Note: the PDK is modified. The flow below ran on IHP SG13G2 with a modified .lib file, in which the cells' delays, pin capacitances and power were randomly rescaled. The results are therefore not those of the original IHP SG13G2. The other PDK files (.lef, .gds, wire RC) are unchanged.

$ cat src/rtl/vga_timing_gen.sv
// vga_timing_gen: parametrised VGA raster timing with pixel-clock enable, selectable
// sync polarity and a programmable reset position.
module vga_timing_gen #(
    parameter int p_H_ACTIVE  = 640,
    parameter int p_H_FRONT   = 16,
    parameter int p_H_SYNC    = 96,
    parameter int p_H_BACK    = 48,
    parameter int p_V_ACTIVE  = 480,
    parameter int p_V_FRONT   = 10,
    parameter int p_V_SYNC    = 2,
    parameter int p_V_BACK    = 33,
    parameter bit p_HSYNC_POL = 1'b0,
    parameter bit p_VSYNC_POL = 1'b0,
    parameter int p_HPOS      = 0,
    parameter int p_VPOS      = 0,
    parameter int p_CW        = 10
) (
    input  logic            i_Clk,
    input  logic            i_Reset,
    input  logic            i_Enable,
    output logic            o_HSync,
    output logic            o_VSync,
    output logic            o_HBlank,
    output logic            o_VBlank,
    output logic            o_Active,
    output logic [p_CW-1:0] o_HPos,
    output logic [p_CW-1:0] o_VPos,
    output logic            o_HReset,
    output logic            o_VReset
);
    localparam int H_TOTAL = p_H_ACTIVE + p_H_FRONT + p_H_SYNC + p_H_BACK;
    localparam int V_TOTAL = p_V_ACTIVE + p_V_FRONT + p_V_SYNC + p_V_BACK;
    localparam logic [p_CW-1:0] H_LAST   = p_CW'(H_TOTAL - 1);
    localparam logic [p_CW-1:0] V_LAST   = p_CW'(V_TOTAL - 1);
    localparam logic [p_CW-1:0] H_INIT   = p_CW'(p_HPOS);
    localparam logic [p_CW-1:0] V_INIT   = p_CW'(p_VPOS);
    localparam logic [p_CW-1:0] H_ACT    = p_CW'(p_H_ACTIVE);
    localparam logic [p_CW-1:0] V_ACT    = p_CW'(p_V_ACTIVE);
    localparam logic [p_CW-1:0] HS_START = p_CW'(p_H_ACTIVE + p_H_FRONT);
    localparam logic [p_CW-1:0] VS_START = p_CW'(p_V_ACTIVE + p_V_FRONT);
    localparam logic [p_CW-1:0] HS_WIDTH = p_CW'(p_H_SYNC);
    localparam logic [p_CW-1:0] VS_WIDTH = p_CW'(p_V_SYNC);

    logic [p_CW-1:0] h, v, h_off, v_off;
    logic            h_last, v_last, hs_on, vs_on;

    always_ff @(posedge i_Clk or posedge i_Reset) begin
        if (i_Reset) begin
            h <= H_INIT;
            v <= V_INIT;
        end else if (i_Enable) begin
            h <= h_last ? '0 : h + 1'b1;
            if (h_last) v <= v_last ? '0 : v + 1'b1;
        end
    end

    assign h_last = (h == H_LAST);
    assign v_last = (v == V_LAST);
    // Offset-from-start compare: positions before the sync window wrap to a value
    // no smaller than the sync width, so the window test never overflows the counter width.
    assign h_off  = h - HS_START;
    assign v_off  = v - VS_START;
    assign hs_on  = (h_off < HS_WIDTH);
    assign vs_on  = (v_off < VS_WIDTH);

    assign o_HSync  = p_HSYNC_POL ? hs_on : ~hs_on;
    assign o_VSync  = p_VSYNC_POL ? vs_on : ~vs_on;
    assign o_HBlank = (h >= H_ACT);
    assign o_VBlank = (v >= V_ACT);
    assign o_Active = ~o_HBlank & ~o_VBlank;
    assign o_HPos   = h;
    assign o_VPos   = v;
    assign o_HReset = i_Enable & h_last;
    assign o_VReset = o_HReset & v_last;
endmodule

$ cat config.mk
export PLATFORM = ihp-sg13g2
export DESIGN_NAME = vga_timing_gen
export DESIGN_NICKNAME = d
export VERILOG_FILES = /design/src/rtl/vga_timing_gen.sv
export SDC_FILE = /design/constraint.sdc
export NUM_CORES = 1
export LEC_CHECK = 0
export BUFFER_PORTS_ARGS = -buffer_cell sg13g2_buf_2
export CAP_MARGIN = 20
export CORE_MARGIN = 20
export CORE_UTILIZATION = 45
export DETAILED_ROUTE_END_ITERATION = 6
export LIB_FILES = /design/modified/sg13g2_stdcell_typ_1p20V_25C.lib
export PLACE_DENSITY = 0.84
export SETUP_SLACK_MARGIN = 0.3
export SLEW_MARGIN = 20
export SYNTH_ARGS = -nofsm -noshare
export SYNTH_HDL_FRONTEND = slang
export SYNTH_SLANG_ARGS = --single-unit
$ cat constraint.sdc
create_clock -name i_Clk -period 2.9 [get_ports i_Clk]
set_input_delay 0.87 -clock i_Clk [delete_from_list [all_inputs] [get_ports i_Clk]]
set_output_delay 0.87 -clock i_Clk [all_outputs]
set_load 0.02 [all_outputs]
$ cat ihp-sg13g2_excerpts/config.mk
# From ihp-sg13g2/config.mk (excerpt)
# The design's config.mk overrides what is set with ?=.
export DONT_USE_CELLS += \
sg13g2_lgcp_1 \
sg13g2_sighold \
sg13g2_slgcp_1 \
sg13g2_dfrbp_2
export IO_PLACER_V ?= Metal2
export IO_PLACER_H ?= Metal3
export CORE_MARGIN ?= 17.5
export PLACE_DENSITY ?= 0.65
export MIN_ROUTING_LAYER    ?= Metal2
export MAX_ROUTING_LAYER    ?= Metal5
$ cat ihp-sg13g2_excerpts/tech.lef
# From ihp-sg13g2/lef/sg13g2_tech.lef (excerpt)
LAYER Metal1
  TYPE ROUTING ;
  DIRECTION HORIZONTAL ;
  PITCH 0.42 ;
  WIDTH 0.16 ;
END Metal1
LAYER Metal2
  TYPE ROUTING ;
  DIRECTION VERTICAL ;
  PITCH 0.48 ;
  WIDTH 0.20 ;
END Metal2
LAYER Metal3
  TYPE ROUTING ;
  DIRECTION HORIZONTAL ;
  PITCH 0.42 ;
  WIDTH 0.20 ;
END Metal3
LAYER Metal4
  TYPE ROUTING ;
  DIRECTION VERTICAL ;
  PITCH 0.48 ;
  WIDTH 0.20 ;
END Metal4
LAYER Metal5
  TYPE ROUTING ;
  DIRECTION HORIZONTAL ;
  PITCH 0.42 ;
  WIDTH 0.20 ;
END Metal5
# From ihp-sg13g2/lef/sg13g2_stdcell.lef (excerpt)
SITE CoreSite
  CLASS CORE ;
  SIZE 0.48 BY 3.78 ;
END CoreSite
$ cat ihp-sg13g2_excerpts/setRC.tcl
# From ihp-sg13g2/setRC.tcl (excerpt)
# Resistance in kohm and capacitance in pF, per um of wire. Final timing uses extracted values instead.
set_layer_rc -layer Metal2 -resistance 2.53519E-03 -capacitance 1.69121E-04
set_layer_rc -layer Metal3 -resistance 1.54329E-03 -capacitance 1.82832E-04
set_layer_rc -layer Metal4 -resistance 6.31424E-04 -capacitance 1.66454E-04
set_layer_rc -layer Metal5 -resistance 6.84051E-04 -capacitance 8.57431E-05
set_wire_rc -signal -resistance 2.07259E-03 -capacitance 1.73072E-04
set_wire_rc -clock -resistance 2.48603E-03 -capacitance 1.44812E-04
$ cat ihp-sg13g2_excerpts/modified/cells.lib
/* modified .lib: these are not the original PDK's values */
/* An excerpt, not the whole library; the values are the modified ones that the flow read. Cells:
   for some kinds of gate, the type with the most instances after synthesis (run 1). It also covers
   part of the worst setup path after layout (run 1). Some of that path's arcs have their delay
   table, with only the index points near the path's slews and loads. The other tables are samples,
   cut to their first index points. Other cells, attributes and tables are omitted. */
/* /design/modified/sg13g2_stdcell_typ_1p20V_25C.lib (modified) */
library (sg13g2_stdcell_typ_1p20V_25C) {
  delay_model : table_lookup;
  capacitive_load_unit (1,pf);
  leakage_power_unit : "1pW";
  time_unit : "1ns";
  voltage_unit : "1V";
  nom_voltage : 1.2;
  power_lut_template (POWER_7x7ds1) {
    variable_1 : input_transition_time;
    variable_2 : total_output_net_capacitance;
  }
  lu_table_template (TIMING_DELAY_7x7ds1) {
    variable_1 : input_net_transition;
    variable_2 : total_output_net_capacitance;
  }
  power_lut_template (passive_POWER_7x1ds1) {
    variable_1 : input_transition_time;
  }
  cell (sg13g2_a21oi_1) {
    area : 9.072;
    cell_leakage_power : 99.595;
    pin (Y) {
      direction : "output";
      function : "!((A1*A2)+B1)";
      timing () {
        related_pin : "A1";
        timing_sense : negative_unate;
        timing_type : combinational;
        cell_rise (TIMING_DELAY_7x7ds1) {
          index_1 ("0.0186, 0.0966");
          index_2 ("0.001, 0.0234, 0.039");
          values ( \
            "0.0928822, 0.353832, 0.532097", \
            "0.143843, 0.418101, 0.597206" \
          );
        }
      }
    }
    pin (A1) {
      direction : "input";
      capacitance : 0.00364684;
    }
    pin (A2) {
      direction : "input";
      capacitance : 0.00368988;
    }
    pin (B1) {
      direction : "input";
      capacitance : 0.00348273;
    }
  }
  cell (sg13g2_and2_1) {
    area : 9.072;
    cell_leakage_power : 93.5748;
    pin (X) {
      direction : "output";
      function : "(A*B)";
      timing () {
        related_pin : "A";
        timing_sense : positive_unate;
        timing_type : combinational;
        cell_rise (TIMING_DELAY_7x7ds1) {
          index_1 ("0.0186, 0.0966, 0.174");
          index_2 ("0.001, 0.0234");
          values ( \
            "0.102761, 0.209377", \
            "0.152655, 0.26078", \
            "0.185397, 0.294802" \
          );
        }
      }
    }
    pin (A) {
      direction : "input";
      capacitance : 0.00246628;
    }
    pin (B) {
      direction : "input";
      capacitance : 0.00246004;
    }
  }
  cell (sg13g2_buf_16) {
    area : 45.36;
    pin (X) {
      direction : "output";
      function : "A";
      timing () {
        related_pin : "A";
        timing_sense : positive_unate;
        timing_type : combinational;
        cell_rise (TIMING_DELAY_7x7ds1) {
          index_1 ("0.0186, 0.0966");
          index_2 ("0.001, 0.3744");
          values ( \
            "0.064365, 0.149433", \
            "0.107651, 0.194092" \
          );
        }
      }
    }
    pin (A) {
      direction : "input";
      capacitance : 0.0231879;
    }
  }
  cell (sg13g2_buf_2) {
    area : 9.072;
    pin (X) {
      direction : "output";
      function : "A";
      timing () {
        related_pin : "A";
        timing_sense : positive_unate;
        timing_type : combinational;
        cell_rise (TIMING_DELAY_7x7ds1) {
          index_1 ("0.0966, 0.174");
          index_2 ("0.001, 0.0468, 0.078");
          values ( \
            "0.107535, 0.189431, 0.239706", \
            "0.135393, 0.218993, 0.269345" \
          );
        }
      }
    }
    pin (A) {
      direction : "input";
      capacitance : 0.00356219;
    }
  }
  cell (sg13g2_buf_4) {
    area : 14.5152;
    cell_leakage_power : 276.63;
    pin (X) {
      direction : "output";
      function : "A";
    }
    pin (A) {
      direction : "input";
      capacitance : 0.00503492;
    }
  }
  cell (sg13g2_dfrbpq_1) {
    area : 48.9888;
    cell_leakage_power : 541.147;
    pin (Q) {
      direction : "output";
      function : "IQ";
      timing () {
        related_pin : "CLK";
        timing_sense : non_unate;
        timing_type : rising_edge;
        cell_rise (TIMING_DELAY_7x7ds1) {
          index_1 ("0.0186, 0.0966");
          index_2 ("0.001, 0.0234");
          values ( \
            "0.207895, 0.294669", \
            "0.257864, 0.345404" \
          );
        }
      }
    }
    pin (CLK) {
      direction : "input";
      capacitance : 0.0034344;
      internal_power () {
        rise_power (passive_POWER_7x1ds1) {
          index_1 ("0.0186, 0.0966, 0.174");
          values ( \
            "0.00651761, 0.00628969, 0.00630527" \
          );
        }
      }
    }
    pin (D) {
      direction : "input";
      capacitance : 0.00176033;
    }
    pin (RESET_B) {
      direction : "input";
      capacitance : 0.00630746;
    }
    ff (IQ,IQN) {
      clear : "RESET_B'";
      clocked_on : "CLK";
      next_state : "D";
    }
  }
  cell (sg13g2_inv_1) {
    area : 5.4432;
    cell_leakage_power : 47.8824;
    pin (Y) {
      direction : "output";
      function : "!(A)";
      timing () {
        related_pin : "A";
        timing_sense : negative_unate;
        timing_type : combinational;
        cell_rise (TIMING_DELAY_7x7ds1) {
          index_1 ("0.0186, 0.0966, 0.174");
          index_2 ("0.001, 0.0234, 0.039");
          values ( \
            "0.0370165, 0.152814, 0.230647", \
            "0.0717001, 0.229282, 0.310216", \
            "0.0890267, 0.289854, 0.380227" \
          );
        }
      }
    }
    pin (A) {
      direction : "input";
      capacitance : 0.00318287;
    }
  }
  cell (sg13g2_mux2_1) {
    area : 18.144;
    cell_leakage_power : 172.437;
    pin (X) {
      direction : "output";
      function : "(!S*A0)+(S*A1)";
      timing () {
        related_pin : "A0";
        timing_sense : positive_unate;
        timing_type : combinational;
        cell_rise (TIMING_DELAY_7x7ds1) {
          index_1 ("0.0186, 0.0966");
          index_2 ("0.001, 0.0234");
          values ( \
            "0.113533, 0.215019", \
            "0.164568, 0.266532" \
          );
        }
      }
    }
    pin (A0) {
      direction : "input";
      capacitance : 0.00375374;
    }
    pin (A1) {
      direction : "input";
      capacitance : 0.00389422;
    }
    pin (S) {
      direction : "input";
      capacitance : 0.00681792;
    }
  }
  cell (sg13g2_nand3_1) {
    area : 9.072;
    cell_leakage_power : 47.0798;
    pin (Y) {
      direction : "output";
      function : "!(A*B*C)";
      internal_power () {
        related_pin : "C";
        rise_power (POWER_7x7ds1) {
          index_1 ("0.0186, 0.0966, 0.174");
          index_2 ("0.001, 0.0234, 0.039");
          values ( \
            "0.0020024, 0.00201255, 0.00197882", \
            "0.00182163, 0.0019217, 0.00191677", \
            "0.00187262, 0.00187368, 0.00190075" \
          );
        }
      }
    }
    pin (A) {
      direction : "input";
      capacitance : 0.00308135;
    }
    pin (B) {
      direction : "input";
      capacitance : 0.00322015;
    }
    pin (C) {
      direction : "input";
      capacitance : 0.00318771;
    }
  }
  cell (sg13g2_nand4_1) {
    area : 10.8864;
    pin (Y) {
      direction : "output";
      function : "!(A*B*C*D)";
      timing () {
        related_pin : "B";
        timing_sense : negative_unate;
        timing_type : combinational;
        cell_fall (TIMING_DELAY_7x7ds1) {
          index_1 ("0.0186, 0.0966");
          index_2 ("0.001, 0.0234");
          values ( \
            "0.146008, 0.510856", \
            "0.199064, 0.576511" \
          );
        }
      }
    }
    pin (A) {
      direction : "input";
      capacitance : 0.003072;
    }
    pin (B) {
      direction : "input";
      capacitance : 0.00322106;
    }
    pin (C) {
      direction : "input";
      capacitance : 0.0032411;
    }
    pin (D) {
      direction : "input";
      capacitance : 0.00320929;
    }
  }
  cell (sg13g2_nor2_1) {
    area : 7.2576;
    cell_leakage_power : 47.2664;
    pin (Y) {
      direction : "output";
      function : "!(A+B)";
    }
    pin (A) {
      direction : "input";
      capacitance : 0.00297987;
    }
    pin (B) {
      direction : "input";
      capacitance : 0.00286068;
    }
  }
  cell (sg13g2_nor2_2) {
    area : 10.8864;
    pin (Y) {
      direction : "output";
      function : "!(A+B)";
      timing () {
        related_pin : "B";
        timing_sense : negative_unate;
        timing_type : combinational;
        cell_rise (TIMING_DELAY_7x7ds1) {
          index_1 ("0.0966, 0.174");
          index_2 ("0.001, 0.0234, 0.039");
          values ( \
            "0.0815041, 0.210522, 0.284282", \
            "0.0981907, 0.255349, 0.335632" \
          );
        }
      }
    }
    pin (A) {
      direction : "input";
      capacitance : 0.00568725;
    }
    pin (B) {
      direction : "input";
      capacitance : 0.00549223;
    }
  }
  cell (sg13g2_o21ai_1) {
    area : 9.072;
    cell_leakage_power : 93.7136;
    pin (Y) {
      direction : "output";
      function : "!((A1+A2)*B1)";
      timing () {
        related_pin : "A1";
        timing_sense : negative_unate;
        timing_type : combinational;
        cell_rise (TIMING_DELAY_7x7ds1) {
          index_1 ("0.0186, 0.0966, 0.174");
          index_2 ("0.001, 0.0234");
          values ( \
            "0.114967, 0.384638", \
            "0.163999, 0.440375", \
            "0.19588, 0.488076" \
          );
        }
      }
    }
    pin (A1) {
      direction : "input";
      capacitance : 0.00431558;
    }
    pin (A2) {
      direction : "input";
      capacitance : 0.00427597;
    }
    pin (B1) {
      direction : "input";
      capacitance : 0.00410833;
    }
  }
  cell (sg13g2_or2_1) {
    area : 9.072;
    cell_leakage_power : 121.789;
    pin (X) {
      direction : "output";
      function : "(A+B)";
    }
    pin (A) {
      direction : "input";
      capacitance : 0.00239469;
    }
    pin (B) {
      direction : "input";
      capacitance : 0.00222821;
    }
  }
  cell (sg13g2_or4_2) {
    area : 16.3296;
    pin (X) {
      direction : "output";
      function : "(A+B+C+D)";
      timing () {
        related_pin : "B";
        timing_sense : positive_unate;
        timing_type : combinational;
        cell_fall (TIMING_DELAY_7x7ds1) {
          index_1 ("0.174, 0.3294");
          index_2 ("0.001, 0.0468, 0.078");
          values ( \
            "0.485284, 0.672294, 0.752671", \
            "0.546737, 0.737309, 0.818418" \
          );
        }
      }
    }
    pin (A) {
      direction : "input";
      capacitance : 0.00249088;
    }
    pin (B) {
      direction : "input";
      capacitance : 0.00242028;
    }
    pin (C) {
      direction : "input";
      capacitance : 0.0023896;
    }
    pin (D) {
      direction : "input";
      capacitance : 0.00230672;
    }
  }
  cell (sg13g2_xnor2_1) {
    area : 14.5152;
    cell_leakage_power : 149.971;
    pin (Y) {
      direction : "output";
      function : "!(A^B)";
      timing () {
        related_pin : "A";
        timing_sense : non_unate;
        timing_type : combinational;
        cell_rise (TIMING_DELAY_7x7ds1) {
          index_1 ("0.0186, 0.0966");
          index_2 ("0.001, 0.0234, 0.039");
          values ( \
            "0.0603797, 0.206921, 0.306745", \
            "0.090951, 0.242627, 0.342856" \
          );
        }
      }
      internal_power () {
        related_pin : "B";
        rise_power (POWER_7x7ds1) {
          index_1 ("0.0186, 0.0966, 0.174");
          index_2 ("0.001, 0.0234");
          values ( \
            "0.00684101, 0.00681258", \
            "0.00655102, 0.0066866", \
            "0.00655582, 0.00669859" \
          );
        }
      }
    }
    pin (A) {
      direction : "input";
      capacitance : 0.00719589;
    }
    pin (B) {
      direction : "input";
      capacitance : 0.00651304;
    }
  }
}
# results with the modified .lib
# The excerpt's cells in the synthesized netlist (run 1)
synth_cells_by_type:
  columns: ["cell", "n", "area_um2"]
  rows:
  - ["dfrbpq_1", 20, 979.8]
  - ["xnor2_1", 12, 174.2]
  - ["inv_1", 9, 49.0]
  - ["nand3_1", 8, 72.6]
  - ["nor2_1", 8, 58.1]
  - ["nand4_1", 7, 76.2]
  - ["a21oi_1", 7, 63.5]
  - ["and2_1", 6, 54.4]
  - ["o21ai_1", 4, 36.3]
  - ["or2_1", 2, 18.1]
  - ["mux2_1", 1, 18.1]
  - ["or4_2", 1, 16.3]
  - ["buf_4", 1, 14.5]
  - ["types not in the excerpt (15)", 26, 284.9]
  - ["all cells", 112, 1916.0]

# Worst setup path after layout (run 1), arc by arc
# Extracted parasitics: loads include the wires, and delays are computed at the effective capacitance, not at the whole load.
layout_launch:
  kind: "input to output"
  input_arrival_ns: 0.8700
layout_arcs:
  columns: ["cell", "arc", "edges", "input_wire_delay_ns", "input_slew_ns", "fanout", "load_cap_pF", "cell_delay_ns"]
  rows:
  - ["buf_16", "A -> X", "rise -> rise", 0.0003, 0.0006, 2, 0.0081, 0.0560]
  - ["nand4_1", "B -> Y", "rise -> fall", 0.0000, 0.0175, 2, 0.0070, 0.2426]
  - ["or4_2", "B -> X", "fall -> fall", 0.0001, 0.2538, 2, 0.0116, 0.5603]
  - ["nor2_2", "B -> Y", "fall -> rise", 0.0001, 0.1201, 2, 0.0086, 0.1330]
  - ["buf_2", "A -> X", "rise -> rise", 0.0000, 0.1611, 1, 0.0263, 0.1765]
layout_capture:
  arrival_ns: 2.0394
  t_required_ns: 2.0300
  path_slack_ns: -0.0094

# results with the modified .lib
==> impl_metrics.tcl, run 1 <==
set metrics [dict create \
    cts_buffers 5 \
    final_cells 156 \
    grt_pass1_vias 970 \
    nets 161 \
    diodes 0 \
    grt_pass1_wl_mm 6.01 \
    fin_skew_ns 0.0102 \
    fin_ws_ns -0.00938 \
    yosys.cell_count.top_type "dfrbpq_1" \
    placed_area_um2 2230 \
    grtUsageTotal 0.0498 \
    place_congestion 0.475 \
    dp_hpwl_mm 2.94 \
    syn_inst 112 \
    metal4_usage 0 \
    rsz0062_at_grt "true" \
    p_total_mw 0.526 \
    ys.flop_type "dfrbpq_1" \
    drtAntennaViolNets 0 \
    synth-seq-cells 20 \
    drv_fanout 0 \
    grt-ovfl-total 0 \
    first_pass_iters 4 \
    cts_hold_buf 0 \
    synth_cell_types 28 \
    synthesis.nets 115 \
    die_w_um 105 \
    wl_per_cell_um 23.8 \
    synth_top_area_share 0.511 \
    seqPwrFrac 0.564 \
    cts_sinks 20 \
    synthTopCellsByArea "dfrbpq_1 (51%), xnor2_1 (9.1%), nand4_1 (4.0%)" \
    cp_max_fo 2 \
    switching_share 0.349 \
    ioPinCount 30 \
    via_per_inst 6.19 \
    yosys.area.top_type "dfrbpq_1" \
    arrival_ns 2.04 \
    p_switching_mw 0.184 \
    r2r_slack_ns 0.70 \
    clock_power_share 0.184 \
    crit_type "in2out" \
    synth_area_um2 1920 \
    yosysSeqAreaShare 0.511 \
    drtIter0Drc 46 \
    placed_cells 149 \
    io_buffers 29 \
    min_period_ns 2.91 \
    core-area_um2 3920 \
    layout-drive-gt1-share 0.263 \
    fin_tns_setup_ns -0.0155 \
    area_growth_pct 22.5 \
    startpoint_type "primary input" \
    cts_tree "done" \
    cts_buffer_depth 2 \
    peakVddDrop_mv 1.94 \
    yosys_warnings 1 \
    htree_levels 2 \
    p_int_mw 0.342 \
    slew_violations 0 \
    gr-max-usage-layer "Metal2" \
    antenna_found_initial 0 \
    synth_area_per_cell_um2 17.1 \
    stdcell_area_um2 2350 \
    hp-class "reg2reg" \
    nWellTaps 0 \
    critPathRequiredTime_ns 2.03 \
    num_vias 965 \
    period_share 1.00 \
    clk_latency_ns 0.25 \
    max_freq_mhz 344 \
    p_leak_nw 105 \
    p_comb_frac 0.252 \
    yosys-top-cells-count "dfrbpq_1 (20), xnor2_1 (12), inv_1 (9)" \
    grt_use_metal2 0.141 \
    multi_input_area_um2 858 \
    tightest_slew_ns 0.440 \
    cellPowerDensity_nw_per_um2 224 \
    row_count 16 \
    dieArea_um2 11100 \
    failed_checks "setup timing" \
    grt_max_degree 9 \
    cts_root_buf "buf_2" \
    drcViolationCount 0 \
    routed_wl_mm 3.72 \
    ff_latch_area_um2 980 \
    clk_pin_slew_ns 0.07 \
    setup_viol 2 \
    whs_ns 0.430 \
    outcome "finished with violations" \
    dieHeight_um 105 \
    endpoint_kind "output pin" \
    slew_headroom 0.825 \
    grt_use_metal3 0.0684 \
    hold_viol 0 \
    place_ws_ns -0.0808 \
    maxCapViolCount 0 \
    initial_core_util 0.489 \
    fin_util 0.599 \
    fillers 206 \
]
==> state kept, by name, indices dropped and copies added, names as in the netlist <==
register,cells
o_VPos,10
o_HPos,10
==> worst max-delay path, cell delays in order <==
cell and delay, ns:
buf_16 0.06, nand4_1 0.24, or4_2 0.56, nor2_2 0.13, buf_2 0.18
==> kinds of logic after synthesis <==
kind of cell           share of synthesized area
AND/OR/NAND/NOR                            0.264
flip-flops                                 0.511
AO/OA/AOI/OAI                             0.0663
buffers and inverters                     0.0426
multiplexers                             0.00947
XOR/XNOR                                   0.106
==> worst paths after layout <==
| kind | startpoint | to | depth (start not counted) |
|---|---|---|---|
| max | i_Enable | o_VReset | 5 |
| min | o_HPos[2] | o_HPos[2] | 1 |
| max reg2reg | o_HPos[0] | o_VPos[3] | 8 |
| min reg2reg | o_HPos[2] | o_HPos[2] | 1 |
| max in group asynchronous | i_Reset | o_HPos[3] | 3 |
| min in group asynchronous | i_Reset | o_HPos[6] | 2 |
==> layout by cell type (no fill, tap or decap), types with 2 or more instances in the layout <==
master / netlist / final
buf_1: 1 / 10
buf_2: 0 / 34
and4_1: 2 / 2
dfrbpq_1: 20 / 20
nor2_1: 8 / 7
nor4_1: 4 / 4
nand3_1: 8 / 8
o21ai_1: 4 / 4
a21oi_1: 7 / 7
nor3_1: 2 / 2
and2_1: 6 / 6
nand2_1: 5 / 5
nand3b_1: 2 / 2
or2_1: 2 / 2
inv_1: 9 / 9
xor2_1: 2 / 2
xnor2_1: 12 / 12
nand4_1: 7 / 7
==> power groups by stage <==
stage | Combinational (mW) | Clock [mW] | Sequential [mW]
3_3_place_gp | 0.128 | 0 | 0.298
6_report | 0.133 | 0.0966 | 0.297
4_1_cts | 0.135 | 0.0983 | 0.296
5_1_grt | 0.142 | 0.109 | 0.301
3_5_place_dp | 0.133 | 0 | 0.300
2_1_floorplan | 0.0607 | 0 | 0.317
==> routing by layer <==
metal	up-vias	part of all wire	wire length (um)
Metal1	491	-	-
Metal2	440	0.60	2220
Metal3	34	0.38	1400
Metal4	0	0.029	108
Metal5	-	0	0
==> cell type report <==
cell class / instances / share of cell area
inverters: 10 / 0.0255
flip-flops and latches: 20 / 0.417
repair buffers: 41 / 0.172
multi-input cells: 80 / 0.366
clock buffers: 5 / 0.0193
==> timing repair <==
action                                  CTS  global route
setup buffers                             2             0
resized for setup                         4             1
pin swaps                                 1             3
endpoints found under the setup margin    2             3
Power figures use the tool's default switching activity.
==> run 2: changes to the inputs <==
==> constraint.sdc (replaced) <==
create_clock -name i_Clk -period 2.9 [get_ports i_Clk]
set_input_delay 0.87 -clock i_Clk [delete_from_list [all_inputs] [get_ports i_Clk]]
set_output_delay 0.87 -clock i_Clk [all_outputs]
set_load 0.1 [all_outputs]
# results with the modified .lib
==> run 2 against run 1 <==
  * Wire length increased by 16%
  * The flow still finishes with violations (setup timing)
  * Highest routed layer unchanged
  * Die area unchanged
  * Sequential power up 2%
==> impl_metrics.tcl, run 2 (synthesis gave the netlist of run 1 again) <==
set metrics [dict create \
    fin_tns_setup_ns -0.204 \
    arrival_ns 2.13 \
    hold_viol 0 \
    first_pass_iters 4 \
    routed_wl_mm 4.32 \
    grt_max_degree 9 \
    clock_power_share 0.152 \
    cellPowerDensity_nw_per_um2 265 \
    cpPeakStageDelay_ns 0.57 \
    p_comb_frac 0.410 \
    diodes 0 \
    peakVddDrop_mv 1.75 \
    p_switching_mw 0.327 \
    slew_headroom 0.809 \
    cp_max_fo 2 \
    drv_fanout 0 \
    setup_viol 2 \
    switching_share 0.472 \
    io_buffers 29 \
    critPathRequiredTime_ns 2.03 \
    r2r_slack_ns 0.40 \
    worstPathCellList "buf_16 > nand4_1 > or4_2 > nor2_2 > buf_8" \
    failed_checks "setup timing" \
    place_congestion 0.533 \
    slew_violations 0 \
    layout-drive-gt1-share 0.441 \
    grt_pass1_wl_mm 6.75 \
    cts_root_buf "buf_2" \
    route.metal4.wl_um 170 \
    wl_per_cell_um 25.4 \
    num_vias 1020 \
    p_leak_nw 90.2 \
    rsz0062_at_grt "true" \
    seqPwrFrac 0.437 \
    dieHeight_um 105 \
    row_count 16 \
    period_share 1.04 \
    cts_buffers 5 \
    outcome "finished with violations" \
    die_w_um 105 \
    grt_pass1_vias 1002 \
    drtIter0Drc 83 \
    dieArea_um2 11100 \
    max_freq_mhz 333 \
    startpoint_type "primary input" \
    cts_buffer_depth 2 \
    cts_hold_buf 0 \
    place_ws_ns -0.216 \
    area_growth_pct 36.6 \
    crit_type "in2out" \
    core-area_um2 3920 \
    maxCapViolCount 0 \
    cts_sinks 20 \
    antenna_found_initial 0 \
    final_cell_mix "buf_2 (36), buf_1 (18), dfrbpq_2 (17)" \
    htree_levels 2 \
    nets 173 \
    fin_ws_ns -0.103 \
    wl_metal2_mm 2.36 \
    fin_skew_ns 0.0109 \
    fillers 206 \
    hp-class "reg2reg" \
    final_common_cell "buf_2" \
    p_int_mw 0.366 \
    initial_core_util 0.489 \
    drtAntennaViolNets 0 \
    endpoint_kind "output pin" \
    slowest_stage "or4_2" \
    fin_util 0.668 \
    grtUsageTotal 0.0578 \
    metal3_length_mm 1.79 \
    clk_latency_ns 0.25 \
    grt-ovfl-total 0 \
    drcViolationCount 0 \
    nWellTaps 0 \
    cts_tree "done" \
    dp_hpwl_mm 3.16 \
    clk_pin_slew_ns 0.07 \
    ioPinCount 30 \
    tightest_slew_ns 0.479 \
    via_per_inst 6.00 \
    min_period_ns 3.00 \
]
run 2: cell count changes in the layout (fill, tap and decap cells not counted), sizes merged:
cell  delta
buf     +14
run 2: per-layer routing:
metal,track usage,part of all wire
Metal3,0.0780,0.41
Metal2,0.165,0.55
Metal4,0,0.039
Metal5,0,0
run 2: layout make-up:
class,instances,area [um2],share of cell area
repair buffers,53,564,0.216
multi-input cells,80,913,0.349
clock buffers,7,59.9,0.0229
inverters,10,68.9,0.0264
flip-flops and latches,20,1010,0.386
run 2: worst max-delay path: cells and delay by family:
kind / cells / cell delay (ns)
simple gates: 3 / 1.01
buf+inv: 2 / 0.26
run 2: through the flow:
step | total power [mW] | std cells | hold slack, ns | instance area, um2
2_1_floorplan | 0.513 | 112 | 0.564 | 1980
3_3_place_gp | 0.561 | 149 | 0.371 | 2300
3_5_place_dp | 0.570 | 149 | 0.382 | 2300
4_1_cts | 0.690 | 164 | 0.397 | 2520
5_1_grt | 0.728 | 170 | 0.419 | 2620
6_report | 0.694 | 170 | 0.405 | 2620
run 2: timing repair:
action                     4_1_cts  5_1_grt
gates cloned                     0        0
setup endpoints to repair        2       15
setup buffers                    8        6
pin swaps                       17       15
gates resized for setup         12       11
run 2: path summary, 6_finish.rpt:
path	start	to	depth (start not counted)
max	i_Enable	o_VReset	5
min	o_VPos[8]	o_VPos[8]	1
max reg2reg	o_HPos[0]	o_VPos[6]	14
min reg2reg	o_VPos[8]	o_VPos[8]	1
max in group asynchronous	i_Reset	o_HPos[6]	3
min in group asynchronous	i_Reset	o_VPos[1]	2
run 2: power by group through the flow:
stage                     sequential, mW  clock, mW  combinational (mW)
after global routing               0.310      0.119               0.299
after global placement             0.303          0               0.257
final                              0.304      0.106               0.285
after detailed placement           0.306          0               0.264
after floorplan                    0.450          0              0.0628
after CTS                          0.303      0.108               0.279
==> run 3: changes to the inputs <==
--- a/config.mk
+++ b/config.mk
@@ -5,13 +5,15 @@
 export SDC_FILE = /design/constraint.sdc
 export NUM_CORES = 1
 export LEC_CHECK = 0
+export ABC_CLOCK_PERIOD_IN_PS = 2900
 export BUFFER_PORTS_ARGS = -buffer_cell sg13g2_buf_2
 export CAP_MARGIN = 20
 export CORE_MARGIN = 20
 export CORE_UTILIZATION = 45
 export DETAILED_ROUTE_END_ITERATION = 6
 export LIB_FILES = /design/modified/sg13g2_stdcell_typ_1p20V_25C.lib
-export PLACE_DENSITY = 0.84
+export PLACE_DENSITY = 0.73
+export REMOVE_ABC_BUFFERS = 1
 export SETUP_SLACK_MARGIN = 0.3
 export SLEW_MARGIN = 20
 export SYNTH_ARGS = -nofsm -noshare
# results with the modified .lib
==> run 3 against run 2 <==
  * The flow still finishes with violations (setup timing)
  * Non-clock buffer count is 8 lower
  * Via count is 8.0% lower
  * Sequential cell count stayed put
  * Largest power group unchanged
==> impl_metrics.tcl, run 3 (synthesis gave the netlist of run 1 again) <==
set metrics [dict create \
    outcome "finished with violations" \
    failed_checks "setup timing" \
    tightest_slew_ns 0.486 \
    fin_util 0.619 \
    maxCapViolCount 0 \
    hp-class "reg2reg" \
    final_cell_mix "buf_2 (30), dfrbpq_1 (20), buf_1 (15)" \
    min_period_ns 2.95 \
    max_freq_mhz 338 \
    nWellTaps 0 \
    slowest_stage "or4_2" \
    worstPathCellList "buf_16 > nand4_1 > buf_1 > or4_2 > nor2_2 > buf_2 > buf_16" \
    antenna_found_initial 0 \
    via_per_inst 5.86 \
    drcViolationCount 0 \
    clk_latency_ns 0.25 \
    ioPinCount 30 \
    slew_headroom 0.806 \
    cellPowerDensity_nw_per_um2 273 \
    grt_max_degree 9 \
    htree_levels 2 \
    grt_pass1_wl_mm 6.15 \
    initial_core_util 0.489 \
    cts_buffer_depth 2 \
    row_count 16 \
    p_total_mw 0.663 \
    io_buffers 29 \
    fin_skew_ns 0.0101 \
    fillers 219 \
    whs_ns 0.434 \
    startpoint_type "primary input" \
    drtIter0Drc 40 \
    place_congestion 0.493 \
    core-area_um2 3920 \
    diodes 0 \
    setup_viol 1 \
    cp_max_fo 2 \
    stdcell_area_um2 2420 \
    crit_path_frequent_cell "buf_16" \
    cts_root_buf "buf_2" \
    period_share 1.02 \
    place_ws_ns -0.320 \
    crit_type "in2out" \
    drtAntennaViolNets 0 \
    fin_tns_setup_ns -0.0547 \
    arrival_ns 2.08 \
    area_growth_pct 26.5 \
    hold_viol 0 \
    dieHeight_um 105 \
    wl_per_cell_um 24.4 \
    die_w_um 105 \
    final_cells 160 \
    grt_pass1_vias 922 \
    cts_tree "done" \
    num_vias 938 \
    clk_pin_slew_ns 0.07 \
    layout-drive-gt1-share 0.256 \
    slew_violations 0 \
    dieArea_um2 11100 \
    cts_sinks 20 \
    drv_fanout 0 \
    peakVddDrop_mv 2.28 \
    routed_wl_mm 3.91 \
    rsz0062_at_grt "true" \
    grt-ovfl-total 0 \
    endpoint_kind "output pin" \
    nets 165 \
    fin_ws_ns -0.0547 \
    grtUsageTotal 0.0525 \
    cts_buffers 5 \
    first_pass_iters 4 \
    dp_hpwl_mm 3.09 \
    placed_cells 153 \
    final_common_cell "buf_2" \
    placed_area_um2 2300 \
    critPathRequiredTime_ns 2.03 \
    p_leak_nw 100 \
    cpPeakStageDelay_ns 0.39 \
]
[run 3: changes by cell type in the layout (fill, tap and decap cells not counted), sizes merged]
| cell | change |
|---|---|
| buf | -10 |
[run 3: cell type report]
class / count / area, um2 / area share
Multi-Input combinational cell: 80 / 860 / 0.355
Clock buffer: 5 / 45.4 / 0.0187
Sequential cell: 20 / 980 / 0.404
Timing Repair Buffer: 45 / 479 / 0.198
Inverter: 10 / 59.9 / 0.0247
[run 3: worst paths after layout]
| path | startpoint | endpoint | slack, ns | cells after the start |
|---|---|---|---|---|
| max reg2reg | o_HPos[0] | o_VPos[2] | 0.68 | 8 |
| min in group asynchronous | i_Reset | o_HPos[2] | 1.15 | 2 |
| min | o_VPos[8] | o_VPos[8] | 0.43 | 1 |
| max | i_Enable | o_VReset | -0.05 | 7 |
| min reg2reg | o_VPos[8] | o_VPos[8] | 0.43 | 1 |
| max in group asynchronous | i_Reset | o_VPos[8] | 1.41 | 3 |
[run 3: critical path, delay by kind of cell]
family,cells,cell delay [ns]
buffers and inverters,4,0.51
AND/OR/NAND/NOR,3,0.71
[run 3: per-layer routing]
metal	vias up	track usage	routed length (um)
Metal5	-	0	0
Metal4	0	0	65
Metal3	17	0.0714	1550
Metal2	417	0.149	2290
Metal1	504	-	-
[run 3: repair_timing]
item                       4_1_cts  5_1_grt
setup buffers                    2        0
gates resized for setup          5        3
hold buffers                     0        0
pin swaps                        2        3
setup endpoints to repair        3        5
[run 3: power breakdown]
group	total, mW	switching [mW]	internal (mW)
registers	0.298	0.0465	0.252
logic	0.267	0.205	0.0619
clock network	0.0979	0.0655	0.0323
total	0.663	0.317	0.346
